$ cat src/rtl/branch_computation.sv
`default_nettype none
// ============================================================================
// Module   : branch_computation
// Brief    : Branch/jump resolution with a combinational branch-target adder
//            and a one-cycle registered redirect (valid/taken/target/misaligned).
// Revision : 1.0
// ============================================================================
module branch_computation #(
    parameter int XLEN = 32
) (
    input  logic            clk,
    input  logic            reset,
    input  logic [XLEN-1:0] nextInstr,
    input  logic [XLEN-1:0] signExtOffset,
    output logic [XLEN-1:0] branchAddress,
    input  logic            valid_in,
    input  logic [2:0]      br_op,
    input  logic [XLEN-1:0] rs_val,
    input  logic [XLEN-1:0] rt_val,
    input  logic [25:0]     jump_index,
    input  logic            flush,
    output logic            valid_q,
    output logic            taken_q,
    output logic [XLEN-1:0] target_q,
    output logic            misaligned_q
);

    localparam logic [2:0] c_OP_NONE = 3'b000;
    localparam logic [2:0] c_OP_BEQ  = 3'b001;
    localparam logic [2:0] c_OP_BNE  = 3'b010;
    localparam logic [2:0] c_OP_BLEZ = 3'b011;
    localparam logic [2:0] c_OP_BGTZ = 3'b100;
    localparam logic [2:0] c_OP_BLTZ = 3'b101;
    localparam logic [2:0] c_OP_BGEZ = 3'b110;
    localparam logic [2:0] c_OP_J    = 3'b111;

    logic            w_rsZero;
    logic            w_rsNeg;
    logic            w_equal;
    logic            w_taken;
    logic [XLEN-1:0] w_jumpTarget;
    logic [XLEN-1:0] w_target;
    logic            w_misaligned;
    logic            w_accept;

    logic            r_valid;
    logic            r_taken;
    logic [XLEN-1:0] r_target;
    logic            r_misaligned;

    // Word offset scaled to bytes; overflow wraps silently.
    assign branchAddress = nextInstr + {signExtOffset[XLEN-3:0], 2'b00};

    assign w_jumpTarget  = {nextInstr[XLEN-1:28], jump_index, 2'b00};

    assign w_rsZero = (rs_val == '0);
    assign w_rsNeg  = rs_val[XLEN-1];
    assign w_equal  = (rs_val == rt_val);

    always_comb begin
        w_taken = 1'b0;
        case (br_op)
            c_OP_NONE: w_taken = 1'b0;
            c_OP_BEQ:  w_taken = w_equal;
            c_OP_BNE:  w_taken = !w_equal;
            c_OP_BLEZ: w_taken = w_rsNeg || w_rsZero;
            c_OP_BGTZ: w_taken = !w_rsNeg && !w_rsZero;
            c_OP_BLTZ: w_taken = w_rsNeg;
            c_OP_BGEZ: w_taken = !w_rsNeg;
            c_OP_J:    w_taken = 1'b1;
            default:   w_taken = 1'b0;
        endcase
    end

    // Not-taken requests redirect to the sequential address so target_q is
    // always the correct next fetch address.
    always_comb begin
        w_target = nextInstr;
        if (w_taken) begin
            if (br_op == c_OP_J) begin
                w_target = w_jumpTarget;
            end else begin
                w_target = branchAddress;
            end
        end
    end

    assign w_misaligned = w_taken && (br_op != c_OP_J) && (w_target[1:0] != 2'b00);
    assign w_accept     = valid_in && !flush;

    always_ff @(posedge clk) begin
        if (reset) begin
            r_valid      <= 1'b0;
            r_taken      <= 1'b0;
            r_target     <= '0;
            r_misaligned <= 1'b0;
        end else if (w_accept) begin
            r_valid      <= 1'b1;
            r_taken      <= w_taken;
            r_target     <= w_target;
            r_misaligned <= w_misaligned;
        end else begin
            // Idle or flushed: drop the request but keep the last redirect.
            r_valid      <= 1'b0;
            r_taken      <= 1'b0;
            r_misaligned <= 1'b0;
        end
    end

    assign valid_q      = r_valid;
    assign taken_q      = r_taken;
    assign target_q     = r_target;
    assign misaligned_q = r_misaligned;

endmodule
`default_nettype wire

$ cat config.mk
export PLATFORM = asap7
export DESIGN_NAME = branch_computation
export DESIGN_NICKNAME = d
export VERILOG_FILES = /design/src/rtl/branch_computation.sv
export SDC_FILE = /design/constraint.sdc
export NUM_CORES = 1
export LEC_CHECK = 0
export BUFFER_PORTS_ARGS = -buffer_cell BUFx3_ASAP7_75t_R
export CAP_MARGIN = 15
export CORE_MARGIN = 2
export CORE_UTILIZATION = 45
export CORNER = BC
export DETAILED_ROUTE_END_ITERATION = 7
export PLACE_DENSITY = 0.88
export SETUP_SLACK_MARGIN = 20.0
export SYNTH_ARGS = -nofsm -noshare
export SYNTH_HDL_FRONTEND = slang
export SYNTH_SLANG_ARGS = --single-unit
$ cat constraint.sdc
# times in ps, capacitances in fF
create_clock -name clk -period 240 [get_ports clk]
set_input_delay 36 -clock clk [delete_from_list [all_inputs] [get_ports clk]]
set_output_delay 36 -clock clk [all_outputs]
set_load 5 [all_outputs]
# After elaboration in Yosys (flattened, before gate mapping)
# Cells that the tools add are included.
[classes]
reduce_logical = 13
bitwise_logic = 1
n_eq_ne = 9
n_mux = 4
add_sub_neg = 1
[ops]
columns = ["operator", "count"]
rows = [
  ["two-way mux 32 bit", 2],
  ["adder 32 bit", 1],
  ["== test 32 bit", 1],
  ["logical NOT 32 bit", 1],
  ["== test 3 bit (second input constant)", 4],
  ["case mux 1 bit (8 select lines)", 1],
  ["== test 3 x 2 -> 1 bit (second input constant)", 2],
  ["logical AND 1 bit", 4],
  ["logical NOT 1 bit", 4],
  ["== test 3 x 1 -> 1 bit (second input constant)", 1],
  ["logical NOT 3 bit", 1],
  ["!= test 3 bit (second input constant)", 1],
  ["nonzero test 2 bit", 1],
  ["OR reduction 2 bit", 1],
  ["logical OR 1 bit", 1],
  ["two-way mux 1 bit", 1],
  ["NOT 1 bit", 1],
]
[word_totals]
output_inout_bits = 67
word_cells = 32
input_bits = 161
register_bits = 35

# Longest topological paths before layout
# Gate-level depths: netlist (run 1).
[logic_depth]
ltp_word = 7
ltp_mapped = 11

# Least setup slack after synthesis (run 1)
# Ideal clock, no wire load.
[synth_timing]
path_kind = "input to output"
from = "in nextInstr[13]"
to = "out branchAddress[31]"
slack_ps = -25.2
t_arrival_ps = 229.2
cell_stages = 9
cell_sequence = "BUFx3 > XOR2x1 > AND4x1 > AND3x1 > AOI221x1 > OA211x2 > OAI21x1 > AO21x1 > XNOR2x2"
[synth_via]
elab_chain_cells = 1
[synth_rtl]
columns = ["item", "line", "text"]
rows = [
  ["from (decl)", "13", "input logic [XLEN-1:0] nextInstr,"],
  ["adder 32 bit", "52", "assign branchAddress = nextInstr + {signExtOffset[XLEN-3:0], 2'b00};"],
  ["to (decl)", "15", "output logic [XLEN-1:0] branchAddress,"],
]
# Every way passes these cells.

# Final worst setup path (run 1)
[layout_timing]
from = "in signExtOffset[0]"
to = "out branchAddress[28]"
[layout_via]
elab_chain_cells = 1
[layout_rtl]
columns = ["item", "line", "text"]
rows = [
  ["from (decl)", "14", "input logic [XLEN-1:0] signExtOffset,"],
  ["adder 32 bit", "52", ""],
]
# Every way passes these cells.

==> results of run 1 <==
worst max-delay path, stage by stage:
cell and delay [ps]:
BUFx6f 10, AND2x4 14, FAx1 21, INVx1 10, AO21x1 19, AO21x1 20, AND4x1 14, OA21x2 18
OA211x2 27, AOI221x1 17, XNOR2x2 30, BUFx6f 14
repair_timing:
action,4_1_cts,5_1_grt
setup buffers,24,13
pin swaps,67,51
gates resized for setup,94,23
setup endpoints to repair,39,52
gates cloned,2,0
power by group through the flow:
stage | sequential, mW | clock (mW) | combinational (mW)
floorplan | 0.259 | 0 | 0.530
global placement | 0.260 | 0 | 0.845
detailed placement | 0.260 | 0 | 0.851
CTS | 0.253 | 0.168 | 0.953
global route | 0.253 | 0.174 | 1.01
finish | 0.253 | 0.168 | 0.988
through the flow:
stage                     cells  power [mW]
after floorplan             604      0.7887
after global placement     1025       1.105
after detailed placement   1025       1.111
after CTS                  1059       1.373
after global routing       1072       1.441
final                      1072       1.409
sequential cells by signal, indices dropped and copies added, names as in the netlist:
| register | count |
|---|---|
| valid_q | 1 |
| target_q | 32 |
| misaligned_q | 1 |
| taken_q | 1 |
placed cells by master (no fill, tap or decap), types with 21 or more instances in the layout:
cell type / n
BUFx6f: 49
XNOR2x2: 27
AND2x2: 58
AO21x1: 50
OA211x2: 22
XOR2x2: 75
NOR2x1: 26
MAJx2: 32
BUFx3: 326
AND3x1: 24
OR4x1: 21
DFFHQNx1: 35
INVx1: 57
cells by family (layout without fill, tap and decap cells):
family | after synthesis | in the layout | share of synthesized area, %
and+or+nand+nor | 198 | 198 | 25.14
AOI/OAI and AO/OA | 147 | 147 | 24.14
xor gates and xnor gates | 106 | 106 | 23.78
buffers and inverters | 85 | 461 | 6.584
DFF | 35 | 35 | 14.22
adders and majority gates | 33 | 33 | 6.137
layer usage:
| layer | up-vias | global-route usage [%] |
|---|---|---|
| M6 | 0 | 0 |
| M3 | 645 | 20.83 |
| M7 | - | 0 |
| M5 | 0 | 5.357 |
| M2 | 3813 | 19.28 |
| M4 | 148 | 5.502 |
| M1 | 2844 | - |
final timing paths:
kind,startpoint,to
worst max register to register,target_q[24]$_SDFFE_PP0P_,target_q[24]$_SDFFE_PP0P_
worst min-delay path,valid_in,valid_q$_SDFF_PP0_
worst min register to register,target_q[2]$_SDFFE_PP0P_,target_q[2]$_SDFFE_PP0P_
worst max-delay path,signExtOffset[0],branchAddress[28]
cell type report:
class / instances / area (um2)
fillers: 661 / 42.35
well taps: 92 / 2.683
clock buffers: 7 / 0.8602
inverters: 57 / 2.493
flip-flops and latches: 35 / 10.21
clock inverters: 1 / 0.07290
repair buffers: 396 / 39.26
multi-input cells: 484 / 57.66
==> results.sh, run 1 <==
export IMPL_status="finished, violations left"
export IMPL_violations="setup timing"
export IMPL_setup_viol=24
export IMPL_clockPowerShare_pct=12.0
export IMPL_wl_m2_um=769
export IMPL_place_area_um2=104.2
export IMPL_synthTopCellsByCount="XOR2x2 (75), AND2x2 (62), INVx1 (57)"
export IMPL_nets=1141
export IMPL_cts_root_buf="BUFx4"
export IMPL_wl_per_cell_um=2.382
export IMPL_rsz0062_at_grt="true"
export IMPL_cp_max_fo=3
export IMPL_synth_top_flop_cell="DFFHQNx1"
export IMPL_place_congestion=0.6142
export IMPL_highest_layer="M5"
export IMPL_cp_arrival_ps=253
export IMPL_grt_max_degree=24
export IMPL_synth_distinct_cells=35
export IMPL_setup_tns_ps=-568.3
export IMPL_power_density_mw_per_mm2=12440
export IMPL_grt_pass1_wl_um=3739
export IMPL_synth_nets=766
export IMPL_synth_area_leaders="XOR2x2 (17%), DFFHQNx1 (14%), AND2x2 (7.6%)"
export IMPL_crit_path_start_kind="primary input"
export IMPL_ys_warn_count=1
export IMPL_final_cell_area_um2=113.2
export IMPL_drive_gt1_share_pct=68.06
export IMPL_ctsLongestPathBuffers=2
export IMPL_die_y_um=16.63
export IMPL_synth_area_leader_cell="XOR2x2"
export IMPL_antenna_left=0
export IMPL_wl_m3_um=1177
export IMPL_path_clk_slew_ps=16
export IMPL_grt_usage_pct=10.43
export IMPL_wl_um=2553
export IMPL_start_util_pct=46.11
export IMPL_vias=7450
export IMPL_ctsHoldBuffers=0
export IMPL_dr_pass1_iters=4
export IMPL_period_minus_slack_ps=288.9
export IMPL_cap_violations=0
export IMPL_post_route_util_pct=72.78
export IMPL_cts_tree="done"
export IMPL_rows=46
export IMPL_synth_most_common_cell="XOR2x2"
export IMPL_synth_seq_area_share_pct=14.22
export IMPL_areaGrowthSynthToFinish_pct=57.83
export IMPL_overflow=0
export IMPL_power_switching_mw=0.5071
export IMPL_clkSinkCount=35
export IMPL_dieArea_um2=276.4
export IMPL_synthArstFlopShare_pct=0
export IMPL_dieWidth_um=16.63
export IMPL_slew_viol_final=0
export IMPL_min_delay_path_depth=2
export IMPL_fin_ws_ps=-48.87
export IMPL_relSlewSlack_pct=72.09
export IMPL_netSwitchingFraction_pct=35.99
export IMPL_htreeDepth=2
export IMPL_fmax_ghz=3.462
export IMPL_crit_type="in2out"
export IMPL_core_area_um2=155.6
export IMPL_synth_cells=604
export IMPL_netlist_area_um2=71.75
export IMPL_finalClockSkew_ps=0
export IMPL_finalHoldViolCount=0
export IMPL_netlist_area_leader_share_pct=16.76
export IMPL_critPathCaptureType="primary output"
export IMPL_rrSetupSlack_ps=123
export IMPL_post_place_ws_ps=-47.82
export IMPL_io_pins=228
export IMPL_ys_seq_elements=35
export IMPL_whs_ps=9.884
export IMPL_drc_errors=0
export IMPL_p_leak_nw=84.82
export IMPL_seqPwrFrac_pct=17.9
export IMPL_drt_initial_drc_count=146
export IMPL_vias_per_cell=6.950
export IMPL_power_internal_mw=0.9016
export IMPL_min_path_type="in2reg"
export IMPL_diodes=0
export IMPL_syn_area_per_cell_um2=0.1188
export IMPL_tightest_slew_ps=89.30
export IMPL_combinationalPowerShare_pct=70.1
export IMPL_clkLatencyLatePin_ps=41
export IMPL_port_buffer_count=225
export IMPL_grt_pass1_vias=7123
export IMPL_cts_buffers=5
export IMPL_dp_hpwl_um=2060
export IMPL_wl_m4_um=400
export IMPL_cp_required_ps=204
export IMPL_r2r_cells=5
export IMPL_peakVddDrop_mv=4.388
export IMPL_period_share_pct=120.4
No activity file was read; power rests on OpenSTA's default activity.
==> run 2, diff against run 1 <==
- PLACE_DENSITY: 0.88 -> 0.85
- clock period: 240 -> 270 ps (I/O delays scaled with it)
==> run 2 against run 1 <==
  * The flow still finishes with violations (setup timing)
  * Flip-flop and latch count unchanged
  * Total power decreased by 16%
  * Non-clock buffer count decreased by 27
  * Combinational power decreased by 18%
  * Via count decreased by 3.4%
  * Hold slack improved by 1.7 ps
  * Setup slack improved by 22 ps
  * Critical path depth unchanged
  * Clock-buffer cell count decreased by 1
  * Sequential power decreased by 11%
  * Critical path type unchanged
  * Critical endpoint unchanged
==> results.sh, run 2 (synthesized netlist as in run 1, its figures left out) <==
export IMPL_wl_um=2394
export IMPL_rrSetupSlack_ps=154
export IMPL_diodes=0
export IMPL_crit_path_top_delay_cell="XNOR2x2"
export IMPL_violations="setup timing"
export IMPL_combinationalPowerShare_pct=68.5
export IMPL_power_density_mw_per_mm2=10960
export IMPL_r2r_start="target_q[24]$_SDFFE_PP0P_"
export IMPL_cp_cell_sequence="BUFx12f, AND2x4, FAx1, INVx1, AO21x1, AO21x1, AND4x1, OA21x2, OA211x2, AOI221x1, XNOR2x2, BUFx6f"
export IMPL_peakVddDrop_mv=4.067
export IMPL_final_cell_area_um2=108.4
export IMPL_min_path_type="in2reg"
export IMPL_power_switching_mw=0.4367
export IMPL_io_pins=228
export IMPL_die_y_um=16.63
export IMPL_mostFrequentLayoutCell="BUFx3"
export IMPL_start_util_pct=46.11
export IMPL_setup_viol=14
export IMPL_cp_required_ps=230
export IMPL_drive_gt1_share_pct=66.21
export IMPL_crit_path_frequent_cell="AO21x1"
export IMPL_cts_tree="done"
export IMPL_dp_hpwl_um=2035
export IMPL_netSwitchingFraction_pct=36.78
export IMPL_slew_viol_final=0
export IMPL_wl_per_cell_um=2.291
export IMPL_areaGrowthSynthToFinish_pct=51.03
export IMPL_crit_path_start_kind="primary input"
export IMPL_core_area_um2=155.6
export IMPL_fin_ws_ps=-26.46
export IMPL_path_clk_slew_ps=17
export IMPL_cp_max_fo=3
export IMPL_clkSinkCount=35
export IMPL_vias=7199
export IMPL_drt_initial_drc_count=79
export IMPL_largest_reg_flops=32
export IMPL_grt_pass1_vias=6662
export IMPL_finalHoldViolCount=0
export IMPL_p_total_mw=1.187
export IMPL_ctsHoldBuffers=0
export IMPL_cp_arrival_ps=256
export IMPL_clockPowerShare_pct=12.6
export IMPL_max_stage_delay_ps=28
export IMPL_period_share_pct=109.8
export IMPL_place_congestion=0.6050
export IMPL_tightest_slew_ps=90.73
export IMPL_dieWidth_um=16.63
export IMPL_status="finished, violations left"
export IMPL_relSlewSlack_pct=71.65
export IMPL_r2r_end="target_q[24]$_SDFFE_PP0P_"
export IMPL_grt_pass1_wl_um=3492
export IMPL_port_buffer_count=225
export IMPL_post_route_util_pct=69.64
export IMPL_p_leak_nw=80.22
export IMPL_cap_violations=0
export IMPL_setup_tns_ps=-179.5
export IMPL_grt_max_degree=29
export IMPL_rsz0062_at_grt="true"
export IMPL_ctsLongestPathBuffers=2
export IMPL_dr_pass1_iters=4
export IMPL_worstHoldStart="valid_in"
export IMPL_r2r_cells=5
export IMPL_overflow=0
export IMPL_rows=46
export IMPL_worstHoldEndpoint="valid_q$_SDFF_PP0_"
export IMPL_critPathCaptureType="primary output"
export IMPL_htreeDepth=2
export IMPL_fin_cells=1045
export IMPL_period_minus_slack_ps=296.5
export IMPL_power_internal_mw=0.7504
export IMPL_grt_usage_pct=9.747
export IMPL_finalClockSkew_ps=0
export IMPL_nets=1114
export IMPL_seqPwrFrac_pct=18.9
export IMPL_whs_ps=11.57
export IMPL_dieArea_um2=276.4
export IMPL_placed_cells=1011
export IMPL_antenna_left=0
export IMPL_post_place_ws_ps=-25.48
export IMPL_fmax_ghz=3.373
export IMPL_crit_type="in2out"
export IMPL_min_delay_path_depth=2
export IMPL_cts_root_buf="BUFx4"
export IMPL_place_area_um2=102.9
export IMPL_vias_per_cell=6.889
export IMPL_layout_common_cells="BUFx3 (328), XOR2x2 (75), AND2x2 (60)"
export IMPL_cts_buffers=5
export IMPL_drc_errors=0
export IMPL_clkLatencyLatePin_ps=42
[run 2: changes by cell type in the layout (fill, tap and decap cells not counted), sizes merged]
cell and change:
BUF -28, INV +1
[run 2: critical path, delay by kind of cell]
family / cells / cell delay [ps]
AOI/OAI and AO/OA: 5 / 101
buffers and inverters: 3 / 35
and+or+nand+nor: 2 / 28
xor gates and xnor gates: 1 / 28
adders and majority gates: 1 / 20
[run 2: cell type report]
class,instances,area (um2)
Inverter,57,2.493
Sequential cell,35,10.21
Fill cell,717,47.24
Timing Repair Buffer,369,35.11
Tap cell,92,2.683
Clock buffer,6,0.7436
Multi-Input combinational cell,484,56.95
Clock inverter,2,0.1750
[run 2: power groups by stage]
stage	registers, mW	logic (mW)	clock network, mW
finish	0.224	0.813	0.150
global route	0.225	0.836	0.156
CTS	0.224	0.797	0.149
detailed placement	0.231	0.743	0
global placement	0.231	0.737	0
floorplan	0.230	0.466	0
[run 2: how the worst max path moves through the flow]
stage                           from           endpoint  depth (start not counted)  slack [ps]
finish                  nextInstr[2]  branchAddress[28]                         12         -26
global route            nextInstr[2]  branchAddress[28]                         12         -29
global placement        nextInstr[2]  branchAddress[28]                         12         -24
CTS                     nextInstr[2]  branchAddress[28]                         12         -21
floorplan           signExtOffset[0]  branchAddress[28]                         10        0.05
detailed placement      nextInstr[2]  branchAddress[28]                         12         -25
[run 2: repair_timing]
item	in CTS	in global routing
gates resized for setup	53	9
pin swaps	42	25
setup endpoints to repair	17	22
setup buffers	18	8
[run 2: per-layer routing]
metal	wire length, um	GRT usage [%]
M2	772	18.38
M3	1079	18.53
M4	387	6.400
M5	154	4.561
M6	0	0
M7	0	0
==> run 3, diff against run 2 <==
- CAP_MARGIN: 15 -> 20
- CORE_UTILIZATION: 45 -> 51
- PLACE_DENSITY: 0.85 -> 0.93
==> run 3 against run 2 <==
  * Register-to-register slack lost 4 ps
  * Global-route usage rose by 2.0 points
  * Critical endpoint unchanged
  * Flip-flop and latch count is the same
  * Core utilization grew 9.1 points
  * Sequential power about the same
  * The run still ends with setup timing unresolved
  * Hold slack gained 2.8 ps
  * Clock power rose by 10%
  * Final cell count shrank 1.1%
  * Largest power group unchanged
  * Routed wire length grew 9.5%
==> results.sh, run 3 (synthesized netlist as in run 1, its figures left out) <==
export IMPL_finalHoldViolCount=0
export IMPL_placed_cells=995
export IMPL_rows=43
export IMPL_fin_ws_ps=-32.40
export IMPL_antenna_left=0
export IMPL_diodes=0
export IMPL_port_buffer_count=225
export IMPL_grt_max_degree=30
export IMPL_overflow=0
export IMPL_cts_tree="done"
export IMPL_period_minus_slack_ps=302.4
export IMPL_die_y_um=15.86
export IMPL_p_leak_nw=79.66
export IMPL_core_area_um2=136.7
export IMPL_cp_arrival_ps=262
export IMPL_cts_root_buf="BUFx4"
export IMPL_fin_cells=1034
export IMPL_crit_path_top_delay_cell="XNOR2x2"
export IMPL_relSlewSlack_pct=71.84
export IMPL_status="finished, violations left"
export IMPL_dr_pass1_iters=4
export IMPL_timing_critical_path_max_delay_family="compound AO/OA/AOI/OAI gates"
export IMPL_ctsLongestPathBuffers=2
export IMPL_clkLatencyLatePin_ps=41
export IMPL_tightest_slew_ps=90.11
export IMPL_power_density_mw_per_mm2=11310
export IMPL_crit_path_start_kind="primary input"
export IMPL_vias=7438
export IMPL_fmax_ghz=3.307
export IMPL_drive_gt1_share_pct=66.14
export IMPL_cp_required_ps=230
export IMPL_wl_per_cell_um=2.535
export IMPL_worst_path_buf_inv=3
export IMPL_dp_hpwl_um=2057
export IMPL_crit_type="in2out"
export IMPL_mostFrequentLayoutCell="BUFx3"
export IMPL_slew_viol_final=0
export IMPL_htreeDepth=2
export IMPL_place_congestion=0.6059
export IMPL_cp_cell_sequence="BUFx12f, AND2x4, FAx1, INVx1, AO21x1, AO21x2, AND4x1, OA21x2, OA211x2, AOI221x1, XNOR2x2, BUFx6f"
export IMPL_peakVddDrop_mv=5.573
export IMPL_cp_max_fo=3
export IMPL_rsz0062_at_grt="true"
export IMPL_grt_usage_pct=11.73
export IMPL_setup_viol=17
export IMPL_drt_initial_drc_count=149
export IMPL_max_stage_delay_ps=29
export IMPL_grt_pass1_wl_um=3725
export IMPL_violations="setup timing"
export IMPL_drc_errors=0
export IMPL_vias_per_cell=7.193
export IMPL_post_route_util_pct=78.71
export IMPL_min_path_type="in2reg"
export IMPL_clkSinkCount=35
export IMPL_areaGrowthSynthToFinish_pct=49.93
export IMPL_io_pins=228
export IMPL_cts_buffers=5
export IMPL_dieWidth_um=15.86
export IMPL_wl_um=2621
export IMPL_critPathCaptureType="primary output"
export IMPL_cap_violations=0
export IMPL_ctsHoldBuffers=0
export IMPL_start_util_pct=52.50
export IMPL_path_clk_slew_ps=16
export IMPL_finalClockSkew_ps=0
export IMPL_grt_pass1_vias=7021
export IMPL_largest_reg_flops=32
export IMPL_period_share_pct=112.0
export IMPL_nets=1110
export IMPL_rrSetupSlack_ps=150
export IMPL_layout_common_cells="BUFx3 (326), XOR2x2 (75), AND2x2 (60)"
export IMPL_dieArea_um2=251.5
run 3: metal layers:
metal / global-route usage (%) / vias to the layer above / wire (um)
M7: 0 / - / 0
M6: 0 / 0 / 0
M5: 5.789 / 2 / 207
M4: 6.522 / 151 / 436
M3: 23.12 / 678 / 1191
M2: 22.13 / 3825 / 785
M1: - / 2782 / -
run 3: where the power goes:
group          switching [mW]  total (mW)  internal, mW
sequential            0.00859       0.225         0.216
clock                  0.0699       0.165        0.0955
combinational           0.363       0.827         0.464
total                   0.441        1.22         0.776
run 3: area by class of cell:
class | instances | area (um2)
Sequential cell | 35 | 10.21
Timing Repair Buffer | 365 | 34.38
Tap cell | 86 | 2.508
Fill cell | 521 | 29.10
Inverter | 57 | 2.493
Clock buffer | 6 | 0.9477
Clock inverter | 1 | 0.07290
Multi-Input combinational cell | 484 | 56.96
run 3: worst reg2reg max path, stage by stage (launching register included):
cell	delay (ps)
DFFHQNx1	38
INVx1	12
AO21x1	20
AND3x1	14
AO32x1	21
AO21x1	16
run 3: repair_timing:
| action | 4_1_cts | 5_1_grt |
|---|---|---|
| endpoints found under the setup margin | 19 | 26 |
| hold endpoints to repair | 0 | 0 |
| pin swaps | 52 | 37 |
| gates resized for setup | 60 | 4 |
| setup buffers | 20 | 12 |
run 3: path summary, 6_finish.rpt:
check | depth (start not counted) | to | start
max | 12 | branchAddress[28] | nextInstr[2]
min | 2 | valid_q$_SDFF_PP0_ | valid_in
max reg2reg | 5 | target_q[24]$_SDFFE_PP0P_ | target_q[24]$_SDFFE_PP0P_
min reg2reg | 1 | target_q[7]$_SDFFE_PP0P_ | target_q[7]$_SDFFE_PP0P_
run 3: metrics by stage:
stage	TNS, ps	total power [mW]	setup slack [ps]	area, um2	hold slack [ps]
after floorplan	0	0.6962	0.05415	72.33	39.04
final	-271.8	1.217	-32.40	107.6	14.36
after global routing	-324.0	1.242	-34.61	107.6	13.48
after global placement	-290.0	0.9590	-23.77	101.6	40.21
after detailed placement	-328.4	0.9669	-25.65	101.6	40.15
after CTS	-153.7	1.186	-22.77	106.4	12.31
